`src/rtl/phase_modulator.sv`:
```
// Phase-continuous MSK-style I/Q source: one direction bit -> SPS CORDIC samples (MOD_DIFF_ENC_EN: differential bit encoding).
// Latency: ITER+2 cycles from accept to first o_enable_out strobe, then one sample every ITER+2 cycles.
// Backpressure: o_ready only while waiting for a bit; i_enable_in while busy is dropped; output cannot stall.
module phase_modulator #(
    parameter int SPS        = 4,
    parameter int PHASE_STEP = 4096,
    parameter int ITER       = 8,
    parameter int W          = 12,
    parameter int AMP_INIT   = 1088
) (
    input  logic              clock,
    input  logic              reset,
    input  logic              i_enable_in,
    input  logic              i_dir,
    output logic              o_ready,
    output logic              o_enable_out,
    output logic signed [3:0] o_I,
    output logic signed [3:0] o_Q
);

    localparam int CW = (SPS > 1) ? $clog2(SPS) : 1;
    localparam logic [CW-1:0]        LAST_SAMPLE = CW'(SPS - 1);
    localparam logic [3:0]           LAST_ITER   = 4'(ITER - 1);
    localparam logic [15:0]          STEP        = 16'(PHASE_STEP);
    localparam logic signed [W-1:0]  AMP         = W'(AMP_INIT);
    localparam logic signed [W:0]    HALF        = (W+1)'(1 << (W - 5));
    localparam logic signed [W:0]    QMAX        = (W+1)'(7);

    typedef enum logic [2:0] {
        IDLE,
        WAIT_ENABLE_IN,
        LOAD,
        ITERATE,
        OUTPUT
    } state_t;

    state_t                state, state_nxt;
    logic [15:0]           phase;
    logic                  dir_q;
    logic                  eff_dir;
    logic [CW-1:0]         sample_cnt;
    logic [3:0]            iter_cnt;
    logic signed [W-1:0]   x, y;
    logic signed [16:0]    z;
    logic signed [W-1:0]   x_sh, y_sh, x_nxt, y_nxt;
    logic signed [16:0]    z_nxt;
    logic                  rot_ccw;

    function automatic logic signed [16:0] atan_lut(input logic [3:0] i);
        case (i)
            4'd0:    atan_lut = 17'sd8192;
            4'd1:    atan_lut = 17'sd4836;
            4'd2:    atan_lut = 17'sd2555;
            4'd3:    atan_lut = 17'sd1297;
            4'd4:    atan_lut = 17'sd651;
            4'd5:    atan_lut = 17'sd326;
            4'd6:    atan_lut = 17'sd163;
            4'd7:    atan_lut = 17'sd81;
            4'd8:    atan_lut = 17'sd41;
            4'd9:    atan_lut = 17'sd20;
            4'd10:   atan_lut = 17'sd10;
            4'd11:   atan_lut = 17'sd5;
            default: atan_lut = 17'sd0;
        endcase
    endfunction

    // Round half up to 4 bits, then clamp symmetrically so -8 is never emitted.
    function automatic logic signed [3:0] quant(input logic signed [W-1:0] v);
        logic signed [W:0] t;
        t = ($signed({v[W-1], v}) + HALF) >>> (W - 4);
        if (t > QMAX)
            quant = 4'sd7;
        else if (t < -QMAX)
            quant = -4'sd7;
        else
            quant = t[3:0];
    endfunction

    function automatic logic [15:0] step_phase(input logic [15:0] p, input logic d);
        step_phase = d ? (p + STEP) : (p - STEP);
    endfunction

`ifdef MOD_DIFF_ENC_EN
    logic prev_dir;

    assign eff_dir = i_dir ^ prev_dir;

    always_ff @(posedge clock) begin
        if (!reset)
            prev_dir <= 1'b0;
        else if (state == WAIT_ENABLE_IN && i_enable_in)
            prev_dir <= eff_dir;
    end
`else
    assign eff_dir = i_dir;
`endif

    assign rot_ccw = ~z[16];
    assign x_sh    = x >>> iter_cnt;
    assign y_sh    = y >>> iter_cnt;
    assign x_nxt   = rot_ccw ? (x - y_sh) : (x + y_sh);
    assign y_nxt   = rot_ccw ? (y + x_sh) : (y - x_sh);
    assign z_nxt   = rot_ccw ? (z - atan_lut(iter_cnt)) : (z + atan_lut(iter_cnt));

    always_ff @(posedge clock) begin
        if (!reset)
            state <= IDLE;
        else
            state <= state_nxt;
    end

    always_comb begin
        state_nxt    = state;
        o_ready      = 1'b0;
        o_enable_out = 1'b0;
        case (state)
            IDLE:           state_nxt = WAIT_ENABLE_IN;
            WAIT_ENABLE_IN: begin
                o_ready = 1'b1;
                if (i_enable_in)
                    state_nxt = LOAD;
            end
            LOAD:           state_nxt = ITERATE;
            ITERATE: begin
                if (iter_cnt == LAST_ITER)
                    state_nxt = OUTPUT;
            end
            OUTPUT: begin
                o_enable_out = 1'b1;
                state_nxt    = (sample_cnt == LAST_SAMPLE) ? WAIT_ENABLE_IN : LOAD;
            end
            default:        state_nxt = IDLE;
        endcase
    end

    always_ff @(posedge clock) begin
        if (!reset) begin
            phase      <= 16'd0;
            dir_q      <= 1'b0;
            sample_cnt <= '0;
            iter_cnt   <= 4'd0;
            x          <= '0;
            y          <= '0;
            z          <= '0;
            o_I        <= 4'sd0;
            o_Q        <= 4'sd0;
        end else begin
            case (state)
                WAIT_ENABLE_IN: begin
                    if (i_enable_in) begin
                        dir_q      <= eff_dir;
                        sample_cnt <= '0;
                        phase      <= step_phase(phase, eff_dir);
                    end
                end
                LOAD: begin
                    // Quadrant pre-rotation keeps the residual angle in [0, 90) deg.
                    case (phase[15:14])
                        2'd0: begin x <= AMP;  y <= '0;   end
                        2'd1: begin x <= '0;   y <= AMP;  end
                        2'd2: begin x <= -AMP; y <= '0;   end
                        default: begin x <= '0; y <= -AMP; end
                    endcase
                    z        <= {3'b000, phase[13:0]};
                    iter_cnt <= 4'd0;
                end
                ITERATE: begin
                    x        <= x_nxt;
                    y        <= y_nxt;
                    z        <= z_nxt;
                    iter_cnt <= iter_cnt + 4'd1;
                    if (iter_cnt == LAST_ITER) begin
                        o_I <= quant(x_nxt);
                        o_Q <= quant(y_nxt);
                    end
                end
                OUTPUT: begin
                    if (sample_cnt != LAST_SAMPLE) begin
                        sample_cnt <= sample_cnt + 1'b1;
                        phase      <= step_phase(phase, dir_q);
                    end
                end
                default: ;
            endcase
        end
    end

endmodule
```
`config.mk`:
```
export PLATFORM = asap7
export DESIGN_NAME = phase_modulator
export DESIGN_NICKNAME = d
export VERILOG_FILES = /design/src/rtl/phase_modulator.sv
export SDC_FILE = /design/constraint.sdc
export NUM_CORES = 1
export LEC_CHECK = 0
export ABC_CLOCK_PERIOD_IN_PS = 730
export BUFFER_PORTS_ARGS = -buffer_cell BUFx4_ASAP7_75t_R
export CORE_ASPECT_RATIO = 1.5
export CORE_MARGIN = 1
export CORE_UTILIZATION = 65
export CORNER = TC
export CTS_CLUSTER_SIZE = 14
export DETAILED_ROUTE_END_ITERATION = 12
export PLACE_DENSITY = 0.94
export SLEW_MARGIN = 0
export SYNTH_ARGS = -nofsm -noshare
export SYNTH_HDL_FRONTEND = slang
export SYNTH_SLANG_ARGS = --single-unit
```
`constraint.sdc`:
```
# times in ps, capacitances in fF
create_clock -name clock -period 730 [get_ports clock]
set_input_delay 146 -clock clock [delete_from_list [all_inputs] [get_ports clock]]
set_output_delay 146 -clock clock [all_outputs]
set_load 2 [all_outputs]
```
==> results.txt, run 1 <==
----------------------------------------------------
[Synth]
  Main combinational cell family by area after synthesis ... compound AO/OA/AOI/OAI gates
  Post-synth top area share ... approximately 17%
  Synth Register Bits ... slightly below 80
  Yosys warnings ... 1
  Avg Inst Size Synth ... 0.121 sq um
  Cell area after technology mapping ... 132 sq um
  Xor and xnor area share after synthesis ... 7.90%
  Most instantiated flip-flop cell in the synthesis netlist ... DFFHQNx1_ASAP7_75t_R
  Post-synthesis cell type count ... 48
  Most area-consuming cells after synthesis ... DFFHQNx1_ASAP7_75t_R, OA21x2_ASAP7_75t_R, XNOR2x2_ASAP7_75t_R, AO21x1_ASAP7_75t_R, AND2x2_ASAP7_75t_R
  Most common cell in the synthesized netlist ... AO21x1_ASAP7_75t_R
  Fraction of the yosys area taken by sequential cells ... ~17%
  Simple-gate share of the synthesized area ... 28.0%
  Synth area leader ... DFFHQNx1_ASAP7_75t_R
  Compound-Gate Fraction of Synth Area ... 37.2%
  Share of synthesized flip-flops with an asynchronous set or reset ... 0%
  Instance count of the mapped netlist ... 1096
  List of most frequent post-synthesis cells ... AO21x1_ASAP7_75t_R, AND2x2_ASAP7_75t_R, OA21x2_ASAP7_75t_R
  Post-synth net total ... 1108
  Adder-cell share of the synthesized area ... 2.82%

[Die]
  Core area ... 201 sq um
  Ports ... 14
  Die outline width ... 13.6 microns
  Die footprint ... 265 sq um
  Number of rows in the core area ... between 60 and 70
  Height of the chip ... 19.5 microns
  Initial core utilization ... 65.9%

[Detailed routing]
  # DRC ... 0
  M3 WL post-DR ... between 1500 and 2000 microns
  Routed length on M2 ... between 700 and 800 microns
  Per-cell via count in the routed design ... 8.54
  Total vias in the final route ... 10400
  Antenna Nets Post-Route ... 0
  Final Routed Wirelength ... 2890 microns
  Detailed Route Iter0 Violations ... 356
  WL M4 ... between 200 and 300 microns
  DRT Pass-1 Iters ... 4
  Per-cell routed wire length ... 2.36 microns

[Worst hold path]
  Worst Hold Path Cells ... 1
  Kind of path behind the tightest hold check ... flop to flop
  Hold Path Sink ... o_Q[0]$_SDFFE_PN0P_
  Worst Min Path Start ... o_Q[0]$_SDFFE_PN0P_

[Power]
  Maximum vdd ir drop ... around 1.3 mV
  Power density over the cells ... 3890 nW/um^2
  Leakage component of the power ... 0.138 uW

[Worst setup path]
  Largest fanout on the critical path ... 50
  Flop-to-flop setup slack ... around 16 ps
  Launching instance or port of the critical path ... iter_cnt[1]$_SDFFE_PN0P_
  Critical R2R Capture ... o_Q[2]$_SDFFE_PN0P_
  Kind of end point of the critical path ... flop
  Critical path data arrival time ... 775 ps
  Critical path startpoint category ... flop
  Cell count of the worst reg-to-reg path ... 20
  FF-to-FF Start ... iter_cnt[1]$_SDFFE_PN0P_
  Setup CP Type ... flop to flop
  Worst path required time ... 790 ps

[Layout]
  Antenna cells ... 0
  Share of the core filled with cells ... 67.9%
  Proportion of layout cells with a drive suffix above 1 ... approximately two fifths
  Number of nets in the finished design ... 1099
  Synth-to-layout area growth ... 3.08%

[Global routing]
  M3 routing resource usage after global routing ... about 33%
  M2 track demand over resource in global routing ... a little under a quarter
  Global-route wire length before repair ... 4500 microns
  Number of global-route vias before repair ... 9472
  Most Used Layer, Global Route ... M3
  M4 usage ... 2.11%
  Total grt overflow ... 0
  Largest net degree at the start of global routing ... 58
  Overall Global Routing Usage ... 13.2%

[Flow run]
  Number of maximum-capacitance constraint violations ... 0

[Place]
  RePlAce Congestion ... 0.629
  Half-perimeter wire length after placement ... 2250 microns
  Port bufs ... 13

[Timing]
  Final setup fails ... 0
  Unrepaired setup endpoints after global routing ... no
  Final Hold Viols ... 0
  Transition at the pin with the smallest max-transition slack ... 247 ps
  Sum of negative setup slack ... 0 ps
  Shortest clock period the worst path allows after layout ... 714 ps
  Maximum clock rate ... 1400 MHz
  Fraction of the cycle the final worst path needs ... 97.9%
  Final-report max-slew violation count ... 0
  Relative max-transition margin ... 22.9%
  Fin Clk Skew ... 5.80 ps

[CTS]
  Reg clk slew, reported paths ... roughly 27 ps
  Worst-case clock buffer depth ... 2
  H-Tree Level Count ... 3
  Cell at the root of the clock tree ... BUFx4_ASAP7_75t_R
  Clk Latency, worst-skew pair ... 66 ps
  Clock buffers created by TritonCTS ... 9
  Number of clock sinks ... 77
  CTS tree ... done

[Run status]
  Status ... complete, no violations

----------------------------------------------------
worst max path at each step:
stage	endpoint	slack, ps	depth (start not counted)
2_1_floorplan	o_I[0]$_SDFFE_PN0P_	38	20
3_3_place_gp	o_I[0]$_SDFFE_PN0P_	38	20
3_5_place_dp	o_I[0]$_SDFFE_PN0P_	28	20
4_1_cts	o_Q[2]$_SDFFE_PN0P_	25	19
5_1_grt	o_Q[2]$_SDFFE_PN0P_	2	19
6_report	o_Q[2]$_SDFFE_PN0P_	16	20
through the flow:
stage	hold slack, ps	setup WS (ps)	power, uW	instances	area [sq um]
final	63.3	15.5	529	1220	136
after global routing	64.9	1.77	543	1220	136
after CTS	62.3	25.4	525	1220	136
after detailed placement	62.2	28.4	451	1204	135
after global placement	61.3	38.4	446	1204	135
after floorplan	59.0	38.2	424	1096	132
logic make-up (layout without fill, tap and decap cells):
family | after synthesis | count (layout)
and+or+nand+nor | 396 | 396
AOI/OAI and AO/OA | 393 | 393
buffers and inverters | 141 | 137
DFF | 77 | 77
xor gates and xnor gates | 65 | 65
adders and majority gates | 24 | 24
cells in the final DEF (no fill, tap or decap), types with 6 or more instances in the layout:
master	count
AND4x1_ASAP7_75t_R	16
OAI21x1_ASAP7_75t_R	20
AOI221x1_ASAP7_75t_R	8
NAND3x1_ASAP7_75t_R	6
XOR2x2_ASAP7_75t_R	14
FAx1_ASAP7_75t_R	8
AOI21x1_ASAP7_75t_R	26
OA211x2_ASAP7_75t_R	60
DFFHQNx1_ASAP7_75t_R	76
AND5x1_ASAP7_75t_R	7
AO211x2_ASAP7_75t_R	8
AO31x2_ASAP7_75t_R	11
AO221x1_ASAP7_75t_R	13
BUFx4_ASAP7_75t_R	22
OR2x2_ASAP7_75t_R	33
AND2x2_ASAP7_75t_R	81
BUFx3_ASAP7_75t_R	32
NAND2x1_ASAP7_75t_R	78
OA22x2_ASAP7_75t_R	6
AND3x1_ASAP7_75t_R	57
OA21x2_ASAP7_75t_R	80
XNOR2x2_ASAP7_75t_R	50
INVx1_ASAP7_75t_R	70
AO32x1_ASAP7_75t_R	15
AOI211x1_ASAP7_75t_R	16
OR5x1_ASAP7_75t_R	6
OR4x1_ASAP7_75t_R	8
NOR2x1_ASAP7_75t_R	44
MAJx2_ASAP7_75t_R	16
AO22x1_ASAP7_75t_R	11
OR3x1_ASAP7_75t_R	41
NOR3x1_ASAP7_75t_R	14
AO21x1_ASAP7_75t_R	85
OA31x2_ASAP7_75t_R	19
report_power, final:
group / internal, uW / switching, uW / leakage, uW / total [uW]
clock: 33.5 / 47.0 / 0.00195 / 80.5
sequential: 131 / 5.73 / 0.0170 / 136
combinational: 146 / 166 / 0.119 / 313
total: 310 / 219 / 0.138 / 529
area by class of cell:
type | count | area (sq um)
Sequential cell | 77 | 22.5
Inverter | 72 | 3.18
Multi-Input combinational cell | 878 | 100
Tap cell | 128 | 3.73
Clock buffer | 11 | 1.24
Fill cell | 951 | 64.4
Clock inverter | 5 | 0.394
Timing Repair Buffer | 49 | 4.71
per-layer routing:
| layer | part of all wire (%) | vias up |
|---|---|---|
| M5 | 3.7 | 2 |
| M2 | 27 | 5680 |
| M6 | 0 | 0 |
| M1 | - | 3957 |
| M3 | 59 | 694 |
| M4 | 9.6 | 86 |
| M7 | 0 | - |
critical path, stage by stage (launching register included):
cell                  delay (ps)
DFFHQNx2_ASAP7_75t_R          66
BUFx6f_ASAP7_75t_R            41
NOR2x2_ASAP7_75t_R            30
AO21x1_ASAP7_75t_R            27
AO211x2_ASAP7_75t_R           32
AO211x2_ASAP7_75t_R           29
AND2x2_ASAP7_75t_R            21
XNOR2x2_ASAP7_75t_R           37
FAx1_ASAP7_75t_R              30
FAx1_ASAP7_75t_R              30
AO32x1_ASAP7_75t_R            40
AO31x2_ASAP7_75t_R            22
OA31x2_ASAP7_75t_R            24
MAJx2_ASAP7_75t_R             27
OA211x2_ASAP7_75t_R           45
OA21x2_ASAP7_75t_R            31
AO221x1_ASAP7_75t_R           35
OR3x1_ASAP7_75t_R             33
OR3x1_ASAP7_75t_R             35
OA211x2_ASAP7_75t_R           34
OA21x2_ASAP7_75t_R            24
repair_timing:
item,in CTS,in global routing
setup endpoints to repair,0,2
gates resized for setup,0,1
hold buffers,0,0
setup buffers,0,0
Note: power is estimated with default switching activity, not from simulation.
==> run 2, diff against run 1 <==
--- a/config.mk
+++ b/config.mk
@@ -8,11 +8,12 @@
 export ABC_CLOCK_PERIOD_IN_PS = 730
 export BUFFER_PORTS_ARGS = -buffer_cell BUFx4_ASAP7_75t_R
 export CORE_ASPECT_RATIO = 1.5
-export CORE_MARGIN = 1
+export CORE_MARGIN = 0.75
 export CORE_UTILIZATION = 65
 export CORNER = TC
 export CTS_CLUSTER_SIZE = 14
 export DETAILED_ROUTE_END_ITERATION = 12
+export GPL_TIMING_DRIVEN = 0
 export PLACE_DENSITY = 0.94
 export SLEW_MARGIN = 0
 export SYNTH_ARGS = -nofsm -noshare
==> results.txt, run 2 (synthesis results as in run 1) <==
----------------------------------------------------
[Detailed routing]
  Final Routed Wirelength ... 3180 microns (was 2890 microns)
  Detailed Route Iter0 Violations ... 282 (was 356)
  WL M4 ... 307 microns (was 278 microns)
  DRT Pass-1 Iters ... 4 (unchanged)
  Per-cell routed wire length ... 2.52 microns (was 2.36 microns)
  Antenna Nets Post-Route ... 0 (unchanged)
  # DRC ... 0 (unchanged)
  M3 WL post-DR ... 1840 microns (was 1710 microns)
  Total vias in the final route ... 10900 (was 10400)
  Routed length on M2 ... 885 microns (was 786 microns)
  Per-cell via count in the routed design ... 8.63 (was 8.54)

[Layout]
  Share of the core filled with cells ... 69.7% (was 67.9%)
  Most used cells in the layout excluding fill and tap cells ... AO21x1_ASAP7_75t_R, AND2x2_ASAP7_75t_R, OA21x2_ASAP7_75t_R (unchanged)
  Number of nets in the finished design ... 1143 (was 1099)
  Most common library cell in the layout ignoring fill and taps ... AO21x1_ASAP7_75t_R (unchanged)
  Filler-free cell count of the finished design ... 1264 (was 1220)
  Number of fill cells ... 966 (was 951)
  Antenna cells ... 0 (unchanged)
  Synth-to-layout area growth ... 5.82% (was 3.08%)
  Proportion of layout cells with a drive suffix above 1 ... 44.5% (was 41.8%)
  Area taken by flip-flops and latches ... 22.5 sq um (unchanged)
  Area taken by multi-input logic gates ... 100 sq um (about the same)

[Worst setup path]
  Kind of end point of the critical path ... flop (unchanged)
  Critical path startpoint category ... flop (unchanged)
  Setup CP Type ... flop to flop (unchanged)
  Cell count of the worst reg-to-reg path ... 22 (was 20)
  CP delay by family, top ... compound AO/OA/AOI/OAI gates (unchanged)
  Cell repeated most along the worst path ... OA211x2_ASAP7_75t_R
  List of cells traversed by the critical path ... BUFx6f > BUFx12f > BUFx12f > NAND2x2 > OA211x2 > AO211x2 > AO211x2 > AND2x2 > XNOR2x2 > FAx1 > FAx1 > AO32x1 > AO31x2 > OA31x2 > MAJx2 > OA211x2 > OA21x2 > AO221x1 > OR3x1 > OR3x1 > OA211x2 > OA21x2 (was BUFx6f > NOR2x2 > AO21x1 > AO211x2 > AO211x2 > AND2x2 > XNOR2x2 > FAx1 > FAx1 > AO32x1 > AO31x2 > OA31x2 > MAJx2 > OA211x2 > OA21x2 > AO221x1 > OR3x1 > OR3x1 > OA211x2 > OA21x2)
  Largest fanout on the critical path ... 10 (was 50)
  Max stage delay cell, worst path ... DFFHQNx1_ASAP7_75t_R (was DFFHQNx2_ASAP7_75t_R)
  Delay of the slowest critical-path stage ... 56 ps (was 66 ps)
  Buffering stage count on the worst path with inverters included ... 3 (was 1)
  Worst path required time ... 793 ps (was 790 ps)
  Critical path data arrival time ... 782 ps (was 775 ps)
  Critical Path Stages ... 22 (was 20)

[Timing]
  Maximum clock rate ... 1390 MHz (was 1400 MHz)
  Final setup fails ... 0 (unchanged)
  Final Hold Viols ... 0 (unchanged)
  Hold Worst Slack ... 62.2 ps (was 63.3 ps)
  Final-report max-slew violation count ... 0 (unchanged)
  Fraction of the cycle the final worst path needs ... 98.5% (was 97.9%)
  Fin Clk Skew ... 4.75 ps (was 5.80 ps)
  Relative max-transition margin ... 74.4% (was 22.9%)
  Transition at the pin with the smallest max-transition slack ... 82.0 ps (was 247 ps)
  Shortest clock period the worst path allows after layout ... 719 ps (was 714 ps)

[Global routing]
  Total grt overflow ... 0 (unchanged)
  Global-route wire length before repair ... 4870 microns (was 4500 microns)
  Overall Global Routing Usage ... 15.3% (was 13.2%)
  Number of global-route vias before repair ... 9816 (was 9472)
  Largest net degree at the start of global routing ... 13 (was 58)

[Power]
  Post-layout power ... 536 uW (was 529 uW)
  Power density over the cells ... 3830 nW/um^2 (was 3890 nW/um^2)
  Leakage component of the power ... 0.144 uW (was 0.138 uW)
  Maximum vdd ir drop ... 1.24 mV (was 1.29 mV)

[Die]
  Core area ... 201 sq um (unchanged)
  Ports ... 14 (unchanged)
  Initial core utilization ... 65.9% (unchanged)
  Height of the chip ... 19.0 microns (was 19.5 microns)
  Die footprint ... 249 sq um (was 265 sq um)
  Die outline width ... 13.1 microns (was 13.6 microns)
  Number of rows in the core area ... 64 (unchanged)

[CTS]
  Clock buffers created by TritonCTS ... 9 (unchanged)
  CTS tree ... done (unchanged)
  Cts hold-fix bufs ... 0 (unchanged)
  H-Tree Level Count ... 3 (unchanged)
  Number of clock sinks ... 77 (unchanged)
  Worst-case clock buffer depth ... 2 (unchanged)
  Cell at the root of the clock tree ... BUFx4_ASAP7_75t_R (unchanged)
  Clk Latency, worst-skew pair ... 66 ps (about the same)
  Reg clk slew, reported paths ... 25 ps (was 27 ps)

[Place]
  Port bufs ... 13 (unchanged)
  RePlAce Congestion ... 0.672 (was 0.629)
  Half-perimeter wire length after placement ... 2520 microns (was 2250 microns)
  Number of placed cells counting well taps ... 1237 (was 1204)

[Worst hold path]
  Kind of path behind the tightest hold check ... flop to flop (unchanged)
  Worst Hold Path Cells ... 1 (unchanged)

[Flow run]
  Number of maximum-capacitance constraint violations ... 0 (unchanged)

[Run status]
  Status ... complete, no violations (unchanged)

----------------------------------------------------
==> run 2: changes by cell type in the layout (fill, tap and decap cells not counted), sizes merged <==
cell	delta
BUF	+46
INV	-2
==> run 2: path summary, 6_finish.rpt <==
check | start | endpoint | slack, ps
worst max-delay path | iter_cnt[1]$_SDFFE_PN0P_ | o_Q[2]$_SDFFE_PN0P_ | 11
worst max register to register | iter_cnt[1]$_SDFFE_PN0P_ | o_Q[2]$_SDFFE_PN0P_ | 11
worst min-delay path | o_Q[1]$_SDFFE_PN0P_ | o_Q[1]$_SDFFE_PN0P_ | 62
worst min register to register | o_Q[1]$_SDFFE_PN0P_ | o_Q[1]$_SDFFE_PN0P_ | 62
==> run 2: cell type report <==
type                            count  area share (%)
Buffer                             69            4.35
Clock buffer                       13           0.959
Clock inverter                      3           0.156
Inverter                           72            2.34
Multi-Input combinational cell    878            71.8
Sequential cell                    77            16.1
Tap cell                          128            2.67
Timing Repair Buffer               24            1.64
==> run 2: through the flow <==
| stage | worst slack (ps) | cell area, sq um | setup TNS (ps) |
|---|---|---|---|
| 3_3_place_gp | -10.8 | 137 | -20.4 |
| 6_report | 11.1 | 140 | 0 |
| 5_1_grt | -2.80 | 140 | -7.74 |
| 2_1_floorplan | 38.2 | 132 | 0 |
| 4_1_cts | 12.1 | 139 | 0 |
| 3_5_place_dp | -15.0 | 137 | -28.8 |
==> run 2: repair_timing <==
| action | 4_1_cts | 5_1_grt |
|---|---|---|
| gates resized for setup | 2 | 5 |
| setup endpoints to repair | 3 | 5 |
| pin swaps | 1 | 10 |
| setup buffers | 1 | 10 |
| endpoints found under the hold margin | 0 | 0 |
==> run 2: power by group <==
group	total (uW)	internal, uW	switching, uW
clock network	77.7	32.6	45.1
logic	323	152	171
registers	135	131	4.82
total	536	315	221
==> run 2: routing by layer <==
metal	part of all wire, %	GRT usage (%)
M5	4.5	5.10
M6	0	0
M2	28	27.9
M3	58	38.0
M7	0	0
M4	9.7	1.96
==> run 3, diff against run 2 <==
--- a/config.mk
+++ b/config.mk
@@ -6,13 +6,13 @@
 export NUM_CORES = 1
 export LEC_CHECK = 0
 export ABC_CLOCK_PERIOD_IN_PS = 730
-export BUFFER_PORTS_ARGS = -buffer_cell BUFx4_ASAP7_75t_R
 export CORE_ASPECT_RATIO = 1.5
-export CORE_MARGIN = 0.75
+export CORE_MARGIN = 2
 export CORE_UTILIZATION = 65
 export CORNER = TC
 export CTS_CLUSTER_SIZE = 14
 export DETAILED_ROUTE_END_ITERATION = 12
+export DONT_BUFFER_PORTS = 1
 export GPL_TIMING_DRIVEN = 0
 export PLACE_DENSITY = 0.94
 export SLEW_MARGIN = 0
==> results.txt, run 3 (synthesis results as in run 1) <==
----------------------------------------------------
[Run status]
  Status ... complete, no violations (unchanged)

[Worst hold path]
  Worst Min Path Start ... o_Q[1]$_SDFFE_PN0P_ (unchanged)
  Worst Hold Path Cells ... 1 (unchanged)
  Kind of path behind the tightest hold check ... flop to flop (unchanged)
  Hold Path Sink ... o_Q[1]$_SDFFE_PN0P_ (unchanged)

[Place]
  Half-perimeter wire length after placement ... 2510 microns (was 2520 microns)
  Number of placed cells counting well taps ... 1224 (was 1237)
  RePlAce Congestion ... 0.683 (was 0.672)
  Port bufs ... 0 (was 13)
  Placement-stage worst setup slack ... -13.4 ps (was -15.0 ps)

[Detailed routing]
  Routed length on M2 ... 890 microns (was 885 microns)
  Antenna Nets Post-Route ... 0 (unchanged)
  Detailed Route Iter0 Violations ... 247 (was 282)
  Per-cell routed wire length ... 2.54 microns (was 2.52 microns)
  # DRC ... 0 (unchanged)
  M3 WL post-DR ... 1810 microns (was 1840 microns)
  DRT Pass-1 Iters ... 4 (unchanged)
  Per-cell via count in the routed design ... 8.73 (was 8.63)
  Total vias in the final route ... 10900 (about the same)
  Final Routed Wirelength ... 3170 microns (was 3180 microns)
  WL M4 ... 318 microns (was 307 microns)

[Worst setup path]
  FF-to-FF Start ... iter_cnt[1]$_SDFFE_PN0P_ (unchanged)
  Largest fanout on the critical path ... 10 (unchanged)
  Kind of end point of the critical path ... flop (unchanged)
  Critical path startpoint category ... flop (unchanged)
  Worst path required time ... 791 ps (was 793 ps)
  Setup CP Type ... flop to flop (unchanged)
  Flop-to-flop setup slack ... 14 ps (was 11 ps)
  Cell count of the worst reg-to-reg path ... 22 (unchanged)
  Critical R2R Capture ... o_Q[2]$_SDFFE_PN0P_ (unchanged)
  Critical path data arrival time ... 777 ps (was 782 ps)

[Layout]
  Most used cells in the layout excluding fill and tap cells ... AO21x1_ASAP7_75t_R, AND2x2_ASAP7_75t_R, OA21x2_ASAP7_75t_R (unchanged)
  Most common library cell in the layout ignoring fill and taps ... AO21x1_ASAP7_75t_R (unchanged)
  Antenna cells ... 0 (unchanged)
  Proportion of layout cells with a drive suffix above 1 ... 43.7% (was 44.5%)
  Number of fill cells ... 938 (was 966)
  Synth-to-layout area growth ... 5.11% (was 5.82%)
  Filler-free cell count of the finished design ... 1248 (was 1264)
  Area taken by multi-input logic gates ... 100 sq um (unchanged)
  Number of nets in the finished design ... 1127 (was 1143)
  Area taken by flip-flops and latches ... 22.5 sq um (unchanged)
  Share of the core filled with cells ... 69.5% (was 69.7%)

[Power]
  Leakage component of the power ... 0.142 uW (was 0.144 uW)
  Maximum vdd ir drop ... 1.20 mV (was 1.24 mV)
  Power density over the cells ... 4010 nW/um^2 (was 3830 nW/um^2)
  Post-layout power ... 557 uW (was 536 uW)

[Die]
  Ports ... 14 (unchanged)
  Die outline width ... 15.6 microns (was 13.1 microns)
  Height of the chip ... 21.5 microns (was 19.0 microns)
  Initial core utilization ... 66.2% (was 65.9%)
  Core area ... 200 sq um (was 201 sq um)
  Die footprint ... 336 sq um (was 249 sq um)
  Number of rows in the core area ... 64 (unchanged)

[Timing]
  Maximum clock rate ... 1400 MHz (was 1390 MHz)
  Fin Clk Skew ... 4.34 ps (was 4.75 ps)
  Transition at the pin with the smallest max-transition slack ... 82.9 ps (was 82.0 ps)
  Shortest clock period the worst path allows after layout ... 716 ps (was 719 ps)
  Setup slack of the critical path after layout ... 14.5 ps (was 11.1 ps)
  Relative max-transition margin ... 74.1% (was 74.4%)
  Final Hold Viols ... 0 (unchanged)
  Fraction of the cycle the final worst path needs ... 98.0% (was 98.5%)
  Final setup fails ... 0 (unchanged)
  Final-report max-slew violation count ... 0 (unchanged)
  Unrepaired setup endpoints after global routing ... yes
  Sum of negative setup slack ... 0 ps (unchanged)

[CTS]
  CTS tree ... done (unchanged)
  Reg clk slew, reported paths ... 24 ps (was 25 ps)
  Clock buffers created by TritonCTS ... 9 (unchanged)
  Clk Latency, worst-skew pair ... 65 ps (was 66 ps)
  H-Tree Level Count ... 3 (unchanged)
  Number of clock sinks ... 77 (unchanged)
  Cell at the root of the clock tree ... BUFx4_ASAP7_75t_R (unchanged)
  Cts hold-fix bufs ... 0 (unchanged)
  Worst-case clock buffer depth ... 2 (unchanged)

[Global routing]
  M4 usage ... 1.70% (was 1.96%)
  Largest net degree at the start of global routing ... 13 (unchanged)
  Most Used Layer, Global Route ... M3 (unchanged)
  M3 routing resource usage after global routing ... 27.1% (was 38.0%)
  M2 track demand over resource in global routing ... 20.3% (was 27.9%)
  Total grt overflow ... 0 (unchanged)
  Overall Global Routing Usage ... 11.1% (was 15.3%)
  Global-route wire length before repair ... 4790 microns (was 4870 microns)
  Number of global-route vias before repair ... 9670 (was 9816)

[Flow run]
  Number of maximum-capacitance constraint violations ... 0 (unchanged)

----------------------------------------------------
run 3: cell type report:
type                       instances  area share (%)
multi-input combinational        878            72.3
sequential                        77            16.2
buffer                            69            4.38
tap                              128            2.69
inverter                          72            2.34
clock buffer                      16            1.61
timing repair buffer               8           0.504
run 3: what timing repair did:
item                                    CTS  global route
resized for setup                         2             4
endpoints found under the hold margin     0             0
setup buffers                             1             7
pin swaps                                 1             7
endpoints found under the setup margin    2             6
run 3: worst max path at each step:
stage                             startpoint                   to
global placement           y[7]$_SDFFE_PN0P_  o_I[0]$_SDFFE_PN0P_
CTS                 iter_cnt[1]$_SDFFE_PN0P_  o_Q[2]$_SDFFE_PN0P_
detailed placement         y[7]$_SDFFE_PN0P_  o_I[0]$_SDFFE_PN0P_
floorplan                  y[7]$_SDFFE_PN0P_  o_I[0]$_SDFFE_PN0P_
global route        iter_cnt[1]$_SDFFE_PN0P_  o_Q[2]$_SDFFE_PN0P_
finish              iter_cnt[1]$_SDFFE_PN0P_  o_Q[2]$_SDFFE_PN0P_
run 3: stage by stage:
step / instance area [sq um] / hold WS, ps
2_1_floorplan: 132 / 59.0
3_3_place_gp: 136 / 61.4
3_5_place_dp: 136 / 62.0
4_1_cts: 138 / 61.9
5_1_grt: 139 / 63.5
6_report: 139 / 61.7
run 3: where the power goes:
| part | internal [uW] | switching [uW] |
|---|---|---|
| logic | 150 | 169 |
| registers | 131 | 4.93 |
| clock network | 57.1 | 44.8 |
run 3: worst max-delay path, stage by stage (launching register included):
cell and delay, ps:
DFFHQNx1_ASAP7_75t_R 56, BUFx6f_ASAP7_75t_R 25, BUFx12f_ASAP7_75t_R 21, BUFx12f_ASAP7_75t_R 21, NAND2x2_ASAP7_75t_R 13, OA211x2_ASAP7_75t_R 32, AO211x2_ASAP7_75t_R 27, AO211x2_ASAP7_75t_R 33
AND2x2_ASAP7_75t_R 23, XNOR2x2_ASAP7_75t_R 37, FAx1_ASAP7_75t_R 34, FAx1_ASAP7_75t_R 34, AO32x1_ASAP7_75t_R 40, AO31x2_ASAP7_75t_R 22, OA31x2_ASAP7_75t_R 24, MAJx2_ASAP7_75t_R 28
OA211x2_ASAP7_75t_R 46, OA21x2_ASAP7_75t_R 31, AO221x1_ASAP7_75t_R 32, OR3x1_ASAP7_75t_R 33, OR3x1_ASAP7_75t_R 33, OA211x2_ASAP7_75t_R 33, OA21x2_ASAP7_75t_R 24
run 3: routing by layer:
| metal | part of all wire (%) | vias to the layer above |
|---|---|---|
| M2 | 28 | 5861 |
| M6 | 0.063 | 2 |
| M4 | 10 | 130 |
| M7 | 0.13 | - |
| M3 | 57 | 877 |
| M5 | 4.4 | 4 |
| M1 | - | 4015 |
